<file path="config.mk">
export PLATFORM = ihp-sg13g2
export DESIGN_NAME = ins_fetch_queue
export DESIGN_NICKNAME = d
export VERILOG_FILES = /design/src/rtl/ins_fetch_queue.sv
export SDC_FILE = /design/constraint.sdc
export NUM_CORES = 1
export LEC_CHECK = 0
export BUFFER_PORTS_ARGS = -buffer_cell sg13g2_buf_4
export CAP_MARGIN = 20
export CORE_MARGIN = 22
export CORE_UTILIZATION = 53
export DETAILED_ROUTE_END_ITERATION = 8
export PLACE_DENSITY = 0.75
export SLEW_MARGIN = 30
export SYNTH_ARGS = -nofsm -noshare
export SYNTH_HDL_FRONTEND = slang
export SYNTH_SLANG_ARGS = --single-unit
export TNS_END_PERCENT = 20
</file>
<file path="constraint.sdc">
create_clock -name clk -period 4.6 [get_ports clk]
set_input_delay 0.69 -clock clk [delete_from_list [all_inputs] [get_ports clk]]
set_output_delay 0.69 -clock clk [all_outputs]
set_load 0.01 [all_outputs]
</file>
<file path="src/rtl/ins_fetch_queue.sv">
// Instruction fetch with PC ownership, fixed-latency IM reads and a prefetch queue.
// Redirects flush queued words; an epoch bit discards reads issued before a redirect.
module ins_fetch_queue #(
    parameter int              XLEN     = 32,
    parameter int              DEPTH    = 4,
    parameter logic [XLEN-1:0] RESET_PC = 32'h0000_3000,
    parameter int              CNT_W    = 16,
    localparam int             AW       = $clog2(DEPTH),
    localparam int             CW       = AW + 1
) (
    input  logic             clk,
    input  logic             rst_n,
    output logic             im_req,
    output logic [XLEN-1:0]  im_addr,
    input  logic [31:0]      im_rdata,
    input  logic             br_valid,
    input  logic [XLEN-1:0]  br_pc,
    input  logic [15:0]      br_imm16,
    input  logic             alu_zero,
    input  logic             jmp_valid,
    input  logic [XLEN-1:0]  jmp_pc,
    input  logic [25:0]      jmp_imm26,
    output logic             ins_valid,
    input  logic             ins_ready,
    output logic [31:0]      ins_data,
    output logic [XLEN-1:0]  ins_pc,
    output logic [CW-1:0]    q_count,
    output logic [CNT_W-1:0] redir_cnt
);

    logic [XLEN-1:0]  fetch_pc_q, fetch_pc_d;
    logic             inflight_q, inflight_d;
    logic [XLEN-1:0]  infl_pc_q, infl_pc_d;
    logic             infl_epoch_q, infl_epoch_d;
    logic             epoch_q, epoch_d;
    logic [AW-1:0]    head_q, head_d;
    logic [AW-1:0]    tail_q, tail_d;
    logic [CW-1:0]    count_q, count_d;
    logic [CNT_W-1:0] redir_cnt_q, redir_cnt_d;
    logic [31:0]      hold_data_q, hold_data_d;
    logic [XLEN-1:0]  hold_pc_q, hold_pc_d;
    logic [31:0]      data_q [DEPTH];
    logic [31:0]      data_d [DEPTH];
    logic [XLEN-1:0]  pc_q [DEPTH];
    logic [XLEN-1:0]  pc_d [DEPTH];

    logic            br_take;
    logic            redir;
    logic [XLEN-1:0] br_off;
    logic [XLEN-1:0] jpc4;
    logic [XLEN-1:0] jmp_tgt;
    logic [XLEN-1:0] target;
    logic            push;
    logic            pop;
    logic            not_empty;

    always_comb begin
        br_take = br_valid & alu_zero;
        redir   = jmp_valid | br_take;
        br_off  = {{(XLEN-18){br_imm16[15]}}, br_imm16, 2'b00};
        jpc4    = jmp_pc + XLEN'(4);
        jmp_tgt = jpc4;
        jmp_tgt[31:0] = {jpc4[31:28], jmp_imm26, 2'b00};
        target  = jmp_valid ? jmp_tgt : br_pc + XLEN'(4) + br_off;
    end

    // Credit check counts the in-flight read so a return always has a slot.
    assign im_req    = rst_n & ~redir &
                       ((count_q + CW'(inflight_q)) < CW'(DEPTH));
    assign im_addr   = fetch_pc_q;
    assign not_empty = (count_q != '0);
    assign ins_valid = not_empty & ~redir;
    assign pop       = ins_valid & ins_ready;
    assign push      = inflight_q & (infl_epoch_q == epoch_q) & ~redir;
    assign ins_data  = not_empty ? data_q[head_q] : hold_data_q;
    assign ins_pc    = not_empty ? pc_q[head_q] : hold_pc_q;
    assign q_count   = count_q;
    assign redir_cnt = redir_cnt_q;

    always_comb begin
        fetch_pc_d   = fetch_pc_q;
        inflight_d   = im_req;
        infl_pc_d    = infl_pc_q;
        infl_epoch_d = epoch_q;
        epoch_d      = epoch_q;
        head_d       = head_q;
        tail_d       = tail_q;
        count_d      = count_q;
        redir_cnt_d  = redir_cnt_q;
        hold_data_d  = hold_data_q;
        hold_pc_d    = hold_pc_q;
        data_d       = data_q;
        pc_d         = pc_q;
        if (im_req) begin
            fetch_pc_d = fetch_pc_q + XLEN'(4);
            infl_pc_d  = fetch_pc_q;
        end
        if (redir) begin
            fetch_pc_d = target;
            epoch_d    = ~epoch_q;
            head_d     = '0;
            tail_d     = '0;
            count_d    = '0;
            if (redir_cnt_q != '1)
                redir_cnt_d = redir_cnt_q + CNT_W'(1);
        end else begin
            if (push) begin
                data_d[tail_q] = im_rdata;
                pc_d[tail_q]   = infl_pc_q;
                tail_d         = tail_q + AW'(1);
            end
            if (pop) begin
                hold_data_d = data_q[head_q];
                hold_pc_d   = pc_q[head_q];
                head_d      = head_q + AW'(1);
            end
            count_d = count_q + CW'(push) - CW'(pop);
        end
    end

    always_ff @(posedge clk or negedge rst_n) begin
        if (!rst_n) begin
            fetch_pc_q   <= RESET_PC;
            inflight_q   <= 1'b0;
            infl_pc_q    <= '0;
            infl_epoch_q <= 1'b0;
            epoch_q      <= 1'b0;
            head_q       <= '0;
            tail_q       <= '0;
            count_q      <= '0;
            redir_cnt_q  <= '0;
            hold_data_q  <= '0;
            hold_pc_q    <= '0;
            for (int i = 0; i < DEPTH; i++) begin
                data_q[i] <= '0;
                pc_q[i]   <= '0;
            end
        end else begin
            fetch_pc_q   <= fetch_pc_d;
            inflight_q   <= inflight_d;
            infl_pc_q    <= infl_pc_d;
            infl_epoch_q <= infl_epoch_d;
            epoch_q      <= epoch_d;
            head_q       <= head_d;
            tail_q       <= tail_d;
            count_q      <= count_d;
            redir_cnt_q  <= redir_cnt_d;
            hold_data_q  <= hold_data_d;
            hold_pc_q    <= hold_pc_d;
            data_q       <= data_d;
            pc_q         <= pc_d;
        end
    end

endmodule

</file>
==> results of run 1 <==
cell type report:
type,instances,area (um2)
Fill cell,3193,26500
Sequential cell,410,20100
Multi-Input combinational cell,1080,16000
Timing Repair Buffer,447,5130
Clock buffer,66,2800
Inverter,35,191
layer usage:
layer / up-vias / global-route usage (%) / wire (um)
Metal1: 7170 / - / -
Metal2: 6526 / 22.3 / 36800
Metal3: 156 / 16.3 / 34300
Metal4: 0 / 0.158 / 1070
Metal5: - / 0 / 0
registers in the layout, indices dropped and copies added, names as in the netlist, 2 cells and up:
| signal | count |
|---|---|
| q_count | 3 |
| infl_pc_q | 32 |
| pc_q | 128 |
| hold_data_q | 32 |
| redir_cnt | 16 |
| data_q | 128 |
| hold_pc_q | 32 |
| tail_q | 2 |
| head_q | 2 |
| im_addr | 32 |
metrics by stage:
stage	total power, mW	cell area, um2
floorplan	7.24	38000
global placement	8.01	41400
detailed placement	8.07	41400
CTS	11.0	44200
global route	11.3	44200
finish	10.9	44200
Yosys cell counts (all sizes together), types with 7 or more instances:
library cell  number
a21oi             62
inv               35
and2              31
a21o              10
nand2b            28
mux4              64
nor4               9
nand3             35
o21ai             71
buf              209
nor2b             15
and4               7
mux2             413
nor2              59
a221oi            30
a22oi             26
nand4             19
dfrbpq           410
and3              10
xnor2             44
xor2              32
or2               10
nor3              21
nand2             72
worst max-delay path, stage by stage, from the launching register on:
cell and delay, ns:
dfrbpq_1 0.25, nor3_1 0.25, buf_1 0.27, buf_1 0.26, buf_1 0.26, buf_1 0.29
mux2_1 0.23, buf_4 0.09
path summary, 6_finish.rpt:
kind                       slack, ns              end  cells after the start
min reg2reg                     0.24     infl_epoch_q                      0
max in group asynchronous       2.16     redir_cnt[5]                      9
max reg2reg                     2.38        pc_q[119]                      6
min                             0.24     infl_epoch_q                      0
max                             1.67     ins_data[22]                      7
min in group asynchronous       0.78  hold_data_q[27]                      2
kinds of logic after synthesis:
family | Yosys count | share of synthesized area [%]
XOR/XNOR | 76 | 2.90
AND/OR/NAND/NOR | 328 | 7.73
buffers and inverters | 244 | 4.93
flip-flops | 410 | 52.9
multiplexers | 477 | 26.2
AO/OA/AOI/OAI | 199 | 5.40
power by group:
group | total [mW] | internal (mW) | switching, mW
Clock | 2.94 | 1.93 | 1.01
Combinational | 1.88 | 1.16 | 0.720
Sequential | 6.13 | 5.82 | 0.311
Total | 10.9 | 8.91 | 2.04
==> results.md, run 1 <==
Run:
- Across the run, the number of max-cap violations was 0.

Global routing:
- Entering global routing, the biggest net connects 9 pins.
- The via count of the first global-routing pass is 15200.
- The total congestion overflow after global routing is 0.
- The initial antenna violation count came to 0.
- The overall track demand over capacity in global routing is 9.56%.
- The first-pass GRT wire length is ~110 mm.

Finish:
- Compared with the post-synthesis result, the final layout area differs by 16.4%.
- The final net count is 2179.
- At the end of the flow the core is filled with cells to a little over three fifths.
- The post-route netlist has 16.5% of its cells at a drive strength greater than 1.
- In the layout the commonest cells are mux2_1 (412), dfrbpq_1 (410), buf_4 (258).
- The total inserted antenna cells is 0.
- Leaving out fill and tap cells, the most frequent cell in the layout is mux2_1.
- The post-layout instance count excluding filler cells is around 2000.

Logic synthesis:
- The cell count after synthesis is ~1700.
- The area share of the largest cell type after synthesis is between 50 and 60%.
- For this run, the number of Yosys warnings is 1.
- Sequential cells were found to cover 52.9% of the synthesized design area.
- The synthesized netlist contains 35 unique library cells.
- For this run, the leading register cell type out of synthesis is dfrbpq_1.
- Synthesis produced a netlist with a net count of about 1900.
- By area the synthesized netlist is led by dfrbpq_1 (53%), mux2_1 (20%), mux4_1 (6.4%), buf_1 (3.4%), o21ai_1 (1.7%).
- The post-synthesis register bit count is 410.
- In this run the cell area of the synthesized design comes to ~38000 um2.
- The mean instance size in the synthesized netlist is ~22 um2.
- The cell accounting for the most synthesized area is dfrbpq_1.

Critical path:
- The worst setup path is launched from a register.
- For the worst setup path, the data arrival time is about 2.2 ns.
- The startpoint identified for the worst register-to-register timing path is epoch_q.
- The element type at the critical path end is a primary output.
- The critical path starts at q_count[0].
- Along the worst path, the maximum fanout reaches 8.
- For the worst setup path, the data required time is roughly 3.9 ns.
- The type of the worst setup path is register to primary output.

Timing:
- The max-fanout violation count is 0.
- For the pin with the worst max-slew slack, the measured transition is approximately 1.0 ns.
- The fraction of the cycle the final worst path needs is 63.6%.
- The max-slew violation total from the final report came to 0.
- Setup violations remaining at the end of the flow were counted as 0.
- The number of failing hold endpoints at the final stage came to 0.
- The aggregate negative setup slack is 0 ns.
- The worst hold-check slack is approximately 0.24 ns.
- The worst pin sits at a relative slew slack of roughly three fifths.
- Once routing completed, OpenROAD measured the worst setup slack at ~1.7 ns.
- The minimum clock period after layout is just under 3 ns.
- The maximum achievable frequency is approximately 340 MHz.
- Between clock sinks in the finished design, the worst skew comes to 0.00886 ns.
- Setup repair after global routing left no endpoint under its margin.

Drt:
- The first-pass iteration count of the detailed router is 4.
- In the routed layout, each cell is associated on average with a via count of ~6.8.
- The number of nets with antenna violations after detailed routing is 0.
- The routed layout has 13900 vias.
- After detailed routing, the average wire length per cell comes to roughly 35 um.
- The DRC violations left is 0.
- The number of DRC markers in iteration 0 is roughly 690.
- The final wirelength is ~72 mm.

Floorplanning:
- The design received a total of 0 well taps at floorplan.
- The die covers between 90000 and 100000 um2.
- The starting utilization of the core area is ~54%.
- The core region is approximately 70000 um2.
- The number of core rows is 70.
- The I/O pin count is ~260.
- In this run the vertical extent of the chip is a little over 300 um.
- The die is 312 um wide.

Pwr:
- The ratio of total power to cell area is approximately 250 nW/um2.
- IR analysis of the VDD net gives a maximum drop of slightly above 0.003 V.
- The analysis attributes to cell leakage a power of around 2000 nW.

Clocking:
- The longest clock path from root to sink contains 3 buffers.
- The number of post-CTS setup repair buffers is 0.
- The number of gates resized after CTS was 0.
- The total number of clock tree sinks is between 400 and 500.
- The number of buffers created by CTS is slightly above 60.
- CTS placed an instance of buf_8 at the clock tree root.
- The quantity of hold-fixing buffers added after cts is 0.
- Clock latency on the worst-skew pair, taken at its later pin, is around 0.34 ns.
- The number of levels in the clock H-tree is 3.
- TritonCTS built the clock tree.
- The CTS clock-pin slew for the worst setup and hold paths is roughly 0.03 ns.

Place:
- The cell count after placement is approximately 2000.
- The count of buffers added on input and output ports is between 200 and 300.
- The final RePlAce weighted congestion is ~0.57.
- Timing analysis after detailed placement gives a worst setup slack of 1.35 ns.
- Detailed placement finished with a half-perimeter wire length of around 57 mm.

Worst hold path:
- The startpoint of the tightest hold check path is epoch_q.
- The class of the worst hold path is register to register.

Run status:
- The flow ran to the end, and the final reports show no timing, DRC or antenna violations.
No activity file was read; power rests on OpenSTA's default activity.
==> inputs of run 2 (changes only) <==
- PLACE_DENSITY: 0.75 -> 0.79
- clock period: 4.6 -> 2.6 ns (I/O delays scaled with it)
==> results.md, run 2 (synthesis results as in run 1) <==
Run status:
- The flow ran to the end, and the final reports show no timing, DRC or antenna violations.

Timing:
- The worst hold-check slack is 0.239 ns.
- Summed over all failing endpoints, the final setup total negative slack is 0 ns.
- The clock period could shrink to approximately 2.2 ns.
- The max-fanout violation count was 0.
- The max-slew violation total from the final report is 0.
- Of the available clock period, the critical path in the final layout requires 84.9%.
- Static timing analysis puts the maximum clock frequency at around 450 MHz.
- Setup repair after global routing left no endpoint under its margin.
- The actual slew at the worst max-slew pin is 0.542 ns.
- The final number of setup-violating endpoints is 0.
- Clock skew on the completed layout was measured at 0.0115 ns.
- The number of failing hold endpoints at the final stage came to 0.
- Measured against its own limit, the worst slew margin works out to between 70 and 80%.

Critical path:
- For this run, the slowest stage of the critical path takes ~0.47 ns.
- The required time at the worst-slack endpoint is approximately 2.2 ns.
- The most numerous cell type found on the critical path is buf_4.
- Walking the worst path, the cells encountered are nor3_1 -> buf_2 -> buf_4 -> mux2_1 -> buf_4.
- The type of the worst setup path is register to primary output.
- Together, buffers and inverters on the worst path number 3.
- STA classifies the critical path endpoint as a primary output.
- STA classifies the critical path startpoint as a register.
- The kind of cell with the highest combined delay on the critical path is buffers and inverters.
- The largest fanout on the critical path is 8.
- Among all stages on the critical path, the largest delay is contributed by nor3_1.
- The data arrival time of the critical path is about 1.8 ns.

Drt:
- The final wirelength is 73.0 mm.
- The total Metal4 wirelength after detailed routing is ~1.5 mm.
- The amount of wire on Metal3 after detailed routing is between 30 and 40 mm.
- The Metal2 layer wirelength in the final routing is around 37 mm.
- For this run, design rule violations remaining after detail routing come to 0.
- After detailed routing, the average wire length per cell comes to between 30 and 40 um.
- The first routing iteration left roughly 600 violations.
- Once detail routing completed, the nets flagged for antenna violations numbered 0.
- Dividing the detail-routed via count by the number of cells gives 6.92.
- The first TritonRoute pass finished after 4 iterations.
- Summing over every cut layer, the via total after detailed routing is 14200.

Finish:
- The area added between synthesis and finish is 16.9%.
- Cells fill between 60% and 70% of the core in the end.
- The final net count is 2191.
- The layout cell share with drive strength beyond 1 is around 17%.
- The total inserted antenna cells is 0.
- In the layout the commonest cells are mux2_1 (412), dfrbpq_1 (410), buf_4 (263).
- Leaving out fill and tap cells, the most frequent cell in the layout is mux2_1.
- The largest registers in the layout are data_q (128), pc_q (128).

Floorplanning:
- The die covers just under 100000 um2.
- The well-tap cell count is 0.
- The area inside the core boundary is roughly 71000 um2.
- The die outline width is just over 300 um.
- The starting utilization of the core area is 53.7%.
- roughly 260 I/O pins were placed.
- The number of core rows is 70.
- In this run the vertical extent of the chip is slightly above 300 um.

Global routing:
- The first global-routing pass estimated between 100 and 150 mm of wire.
- The pin count of the biggest net entering global routing is 9.
- For this run, the total global-route usage over all layers was measured as a little under a tenth.
- The via count of the first global-routing pass came to roughly 15000.
- The initial antenna violation count came to 0.
- The total overflow left after global routing is 0.

Clocking:
- The CTS clock-pin slew for the worst setup and hold paths is about 0.03 ns.
- The number of gates given a new drive strength after cts is 0.
- The tree built by TritonCTS fans out to 410 sinks.
- The quantity of hold-fixing buffers added after cts is 0.
- The TritonCTS clock tree is built.
- The root buffer cell chosen for the clock tree is buf_8.
- Buffers added to address setup during post-CTS repair amount to 0.
- The H-tree was split into 3 levels.
- The clock reaches the later pin of the worst-skew pair after 0.34 ns.
- Counting along the longest clock path gives a buffer depth of 3.
- The number of buffers created by CTS is 61.

Run:
- The tool flagged a number of max-cap violations equal to 0.

Place:
- The count of buffers added on input and output ports is about 260.
- Summed over all nets, the half-perimeter wirelength after detailed placement is between 50 and 60 mm.
- Routability-driven placement finished with a final weighted congestion of between 0.5 and 0.6.

Pwr:
- IR analysis of the VDD net gives a maximum drop of ~0.0057 V.
- The ratio of total power to cell area is 437 nW/um2.
- The standby leakage power is between 2000 and 2500 nW.

Worst hold path:
- The class of the worst hold path is primary input to register.
-- run 2: changes by cell type in the layout (fill, tap and decap cells not counted), sizes merged --
cell  change
buf      +12
-- run 2: layer usage --
layer | vias up | part of all wire, % | track usage [%]
Metal5 | - | 0 | 0
Metal4 | 0 | 2.1 | 0.00876
Metal3 | 260 | 47 | 16.1
Metal2 | 6756 | 51 | 22.7
Metal1 | 7174 | - | -
-- run 2: tightest hold or removal path: stages --
cell and delay, ns:
buf_4 0.06, nor2b_1 0.05, a221oi_1 0.04
-- run 2: path summary, 6_finish.rpt --
check,to,slack [ns],from,cells after the start
worst min register to register,infl_epoch_q,0.24,epoch_q,0
min in group asynchronous,hold_data_q[26],0.45,rst_n,2
worst max-delay path,ins_data[7],0.39,q_count[0],5
worst min-delay path,im_addr[2],0.24,jmp_imm26[0],3
worst max register to register,im_addr[31],0.60,im_addr[2],10
max in group asynchronous,hold_data_q[0],1.05,rst_n,6
-- run 2: stage by stage --
step                      worst slack (ns)  power, mW  instances  instance area [um2]
after CTS                            0.340       19.5       2050                44400
after global placement               0.250       14.2       1984                41600
final                                0.393       19.4       2050                44400
after global routing                 0.242       20.0       2050                44400
after detailed placement             0.187       14.3       1984                41600
after floorplan                      0.515       12.8       1734                38000
-- run 2: final cells by class --
| type | instances | area [um2] |
|---|---|---|
| fill | 3176 | 26400 |
| sequential | 410 | 20100 |
| multi-input combinational | 1080 | 16000 |
| timing repair buffer | 459 | 5290 |
| clock buffer | 66 | 2800 |
| inverter | 35 | 191 |
-- run 2: power by group --
part | total [mW] | switching (mW) | internal (mW)
clock network | 5.20 | 1.78 | 3.41
registers | 10.8 | 0.546 | 10.3
logic | 3.36 | 1.30 | 2.07
==> inputs of run 3 (changes only) <==
- clock period: 2.6 -> 2 ns (I/O delays scaled with it)
==> results.md, run 3 (synthesis results as in run 1) <==
Timing:
- The actual slew at the worst max-slew pin is 0.331 ns.
- The clock arrives with around 0.011 ns of skew.
- In the final timing run, aggregate negative setup slack is 0 ns.
- The clock period could shrink to around 1.9 ns.
- The number of failing hold endpoints at the final stage was 0.
- The worst relative slew slack is around 87%.
- The max-fanout violation count is 0.
- Static timing analysis puts the maximum clock frequency at ~530 MHz.
- Setup repair after global routing left no endpoint under its margin.
- Setup violations remaining at the end of the flow were counted as 0.
- The final critical path takes up 94.8% of the cycle.
- The max-slew violation total from the final report came to 0.
- Across all setup checks in the final design, the least slack found is 0.103 ns.

Critical path:
- The startpoint identified for the worst register-to-register timing path is im_addr[5].
- STA classifies the critical path endpoint as a register.
- STA puts the critical path data required time at ~2.2 ns.
- The most repeated library cell on the critical path is a22oi_1.
- Of all nets on the critical path, the largest fanout is 6.
- The type of element launching the critical path is a register.
- The setup slack of the worst register-to-register path is 0.10 ns.
- The largest stage delay on the critical path is 0.27 ns.
- The critical path contains buffers and inverters numbering 0 combined.
- The worst register-to-register path ends at im_addr[31].
- The highest-delay cell along the critical path is nand4_1.
- The number of cells traversed by the worst register-to-register path is 10.
- The type of the worst setup path is register to register.
- In this design, the largest share of critical-path delay is due to simple AND/OR/NAND/NOR gates.
- For the worst setup path, the data arrival time is 2.10 ns.
- The signal on the critical path passes through nand4_1 -> nor3_2 -> and4_1 -> and3_1 -> nand3_1 -> nor3_1 -> nor2_1 -> a22oi_1 -> a22oi_1 -> o21ai_1.

Drt:
- The total via count in the routed design is roughly 14000.
- For this run, design rule violations remaining after detail routing come to 0.
- The number of vias per cell is between 6 and 7.
- After detailed routing, the average wire length per cell comes to 34.9 um.
- The routed design has ~73 mm of wire.
- The first-pass iteration count of the detailed router is 5.
- After the first detailed-routing iteration, the DRC count stood at approximately 660.
- In this run the remaining antenna-violating nets after routing total 0.

Clocking:
- The root buffer cell chosen for the clock tree is buf_8.
- The total number of clock tree sinks is approximately 400.
- The clock passes through at most 3 buffers.
- The CTS clock-pin slew for the worst setup and hold paths is approximately 0.030 ns.
- The number of hold buffers added after CTS was 0.
- The TritonCTS clock tree is built.
- Buffers added to address setup during post-CTS repair amount to 0.
- TritonCTS created 61 clock buffers.
- The H-tree generated during clock tree synthesis spans 3 levels.
- The clock latency of the later-clocked register in the worst-skew pair is 0.34 ns.

Finish:
- The area of the multi-input gates is between 15000 and 20000 um2.
- Cells fill approximately 63% of the core in the end.
- The area added between synthesis and finish is 18.1%.
- The library cell used most frequently in the layout, excluding fill and tap cells, is mux2_1.
- In the final design database the tool counted about 2200 nets.
- The total inserted antenna cells is 0.
- Summing all flip-flop and latch instances after layout gives ~20000 um2.
- Counting the fill cells in the layout gives 3166.
- The layout cell share with drive strength beyond 1 is about a fifth.
- The largest registers in the layout are data_q (128), pc_q (128).
- In the layout the commonest cells are mux2_1 (412), dfrbpq_1 (409), buf_4 (263).

Pwr:
- The worst-case IR drop observed on VDD is 0.0109 V.
- Total power for the finished layout comes to between 20 and 30 mW.
- Dividing total power by cell area gives a power density of between 500 and 600 nW/um2.
- The standby leakage power is approximately 2000 nW.

Global routing:
- Global routing used slightly below 10% of the available tracks.
- The pin count of the biggest net entering global routing is 9.
- The first-pass GRT wire length is about 110 mm.
- The via count of the first global-routing pass is about 15000.
- Global routing finished with a remaining overflow of 0.
- The initial antenna violation count is 0.

Floorplanning:
- The die outline width is between 300 and 400 um.
- The core region is roughly 71000 um2.
- The number of core rows is 70.
- The well-tap cell count is 0.
- The die covers 97200 um2.
- The I/O pin count is between 200 and 300.
- The die height is 312 um.
- The starting utilization of the core area is a little over half.

Place:
- The worst setup slack before clock tree synthesis is -0.0998 ns.
- The count of buffers added on input and output ports is around 260.
- The congestion estimate from routability-driven global placement came to between 0.5 and 0.6.
- After legalization and detailed placement, the total HPWL measured approximately 57 mm.

Worst hold path:
- The hold path endpoint is im_addr[17].
- The min-delay analysis places its worst path in the category primary input to register.
- The worst hold path begins at jmp_imm26[15].
- The worst hold path was traced through 3 stages.

Run status:
- The run finished with clean final reports.

Run:
- Max-cap violations in this run came to 0.
==> run 3: cell types whose count changed in the layout (fill, tap and decap cells not counted), sizes merged <==
cell	previous run	this run
buf	525	566
==> run 3: worst max-delay path by stage <==
| stage | startpoint | end | slack [ns] | depth (start not counted) |
|---|---|---|---|---|
| floorplan | br_imm16[6] | im_addr[22] | 0.005 | 13 |
| global placement | br_pc[9] | im_addr[20] | -0.05 | 12 |
| detailed placement | br_pc[9] | im_addr[23] | -0.1 | 12 |
| CTS | q_count[1] | ins_pc[5] | 0.004 | 5 |
| global route | q_count[0] | ins_data[26] | 0.004 | 5 |
| finish | im_addr[5] | im_addr[31] | 0.10 | 10 |
==> run 3: cell type report <==
| cell class | instances | area share, % |
|---|---|---|
| flip-flops and latches | 410 | 44.8 |
| multi-input cells | 1080 | 35.7 |
| clock buffers | 66 | 6.24 |
| repair buffers | 500 | 12.8 |
| inverters | 35 | 0.429 |
==> run 3: metal layers <==
metal	share of wire (%)	track usage [%]	vias up	wire length (um)
Metal1	-	-	7262	-
Metal3	47	16.3	194	34500
Metal2	51	22.9	6816	37500
Metal5	0.064	0	-	47
Metal4	1.3	0.0833	6	937
==> run 3: worst register-to-register path, stage delays in order, from the launching register on <==
cell and delay, ns:
dfrbpq_1 0.20, nand4_1 0.27, nor3_2 0.26, and4_1 0.26, and3_1 0.20, nand3_1 0.14
nor3_1 0.11, nor2_1 0.06, a22oi_1 0.12, a22oi_1 0.09, o21ai_1 0.05
==> run 3: what timing repair did <==
item                       4_1_cts  5_1_grt
setup endpoints to repair        1       44
gates resized for setup          1       11
pin swaps                        0        1
==> run 3: per-stage QoR <==
| stage | area [um2] | hold slack (ns) | cells |
|---|---|---|---|
| after floorplan | 38000 | 0.221 | 1734 |
| after global routing | 44900 | 0.110 | 2091 |
| after detailed placement | 42000 | 0.234 | 2025 |
| final | 44900 | 0.153 | 2091 |
| after global placement | 42000 | 0.229 | 2025 |
| after CTS | 44800 | 0.122 | 2091 |
==> run 3: where the power goes <==
group / total (mW) / switching [mW] / internal [mW]
clock: 6.77 / 2.33 / 4.44
combinational: 4.40 / 1.70 / 2.71
sequential: 14.1 / 0.701 / 13.4
total: 25.3 / 4.73 / 20.5
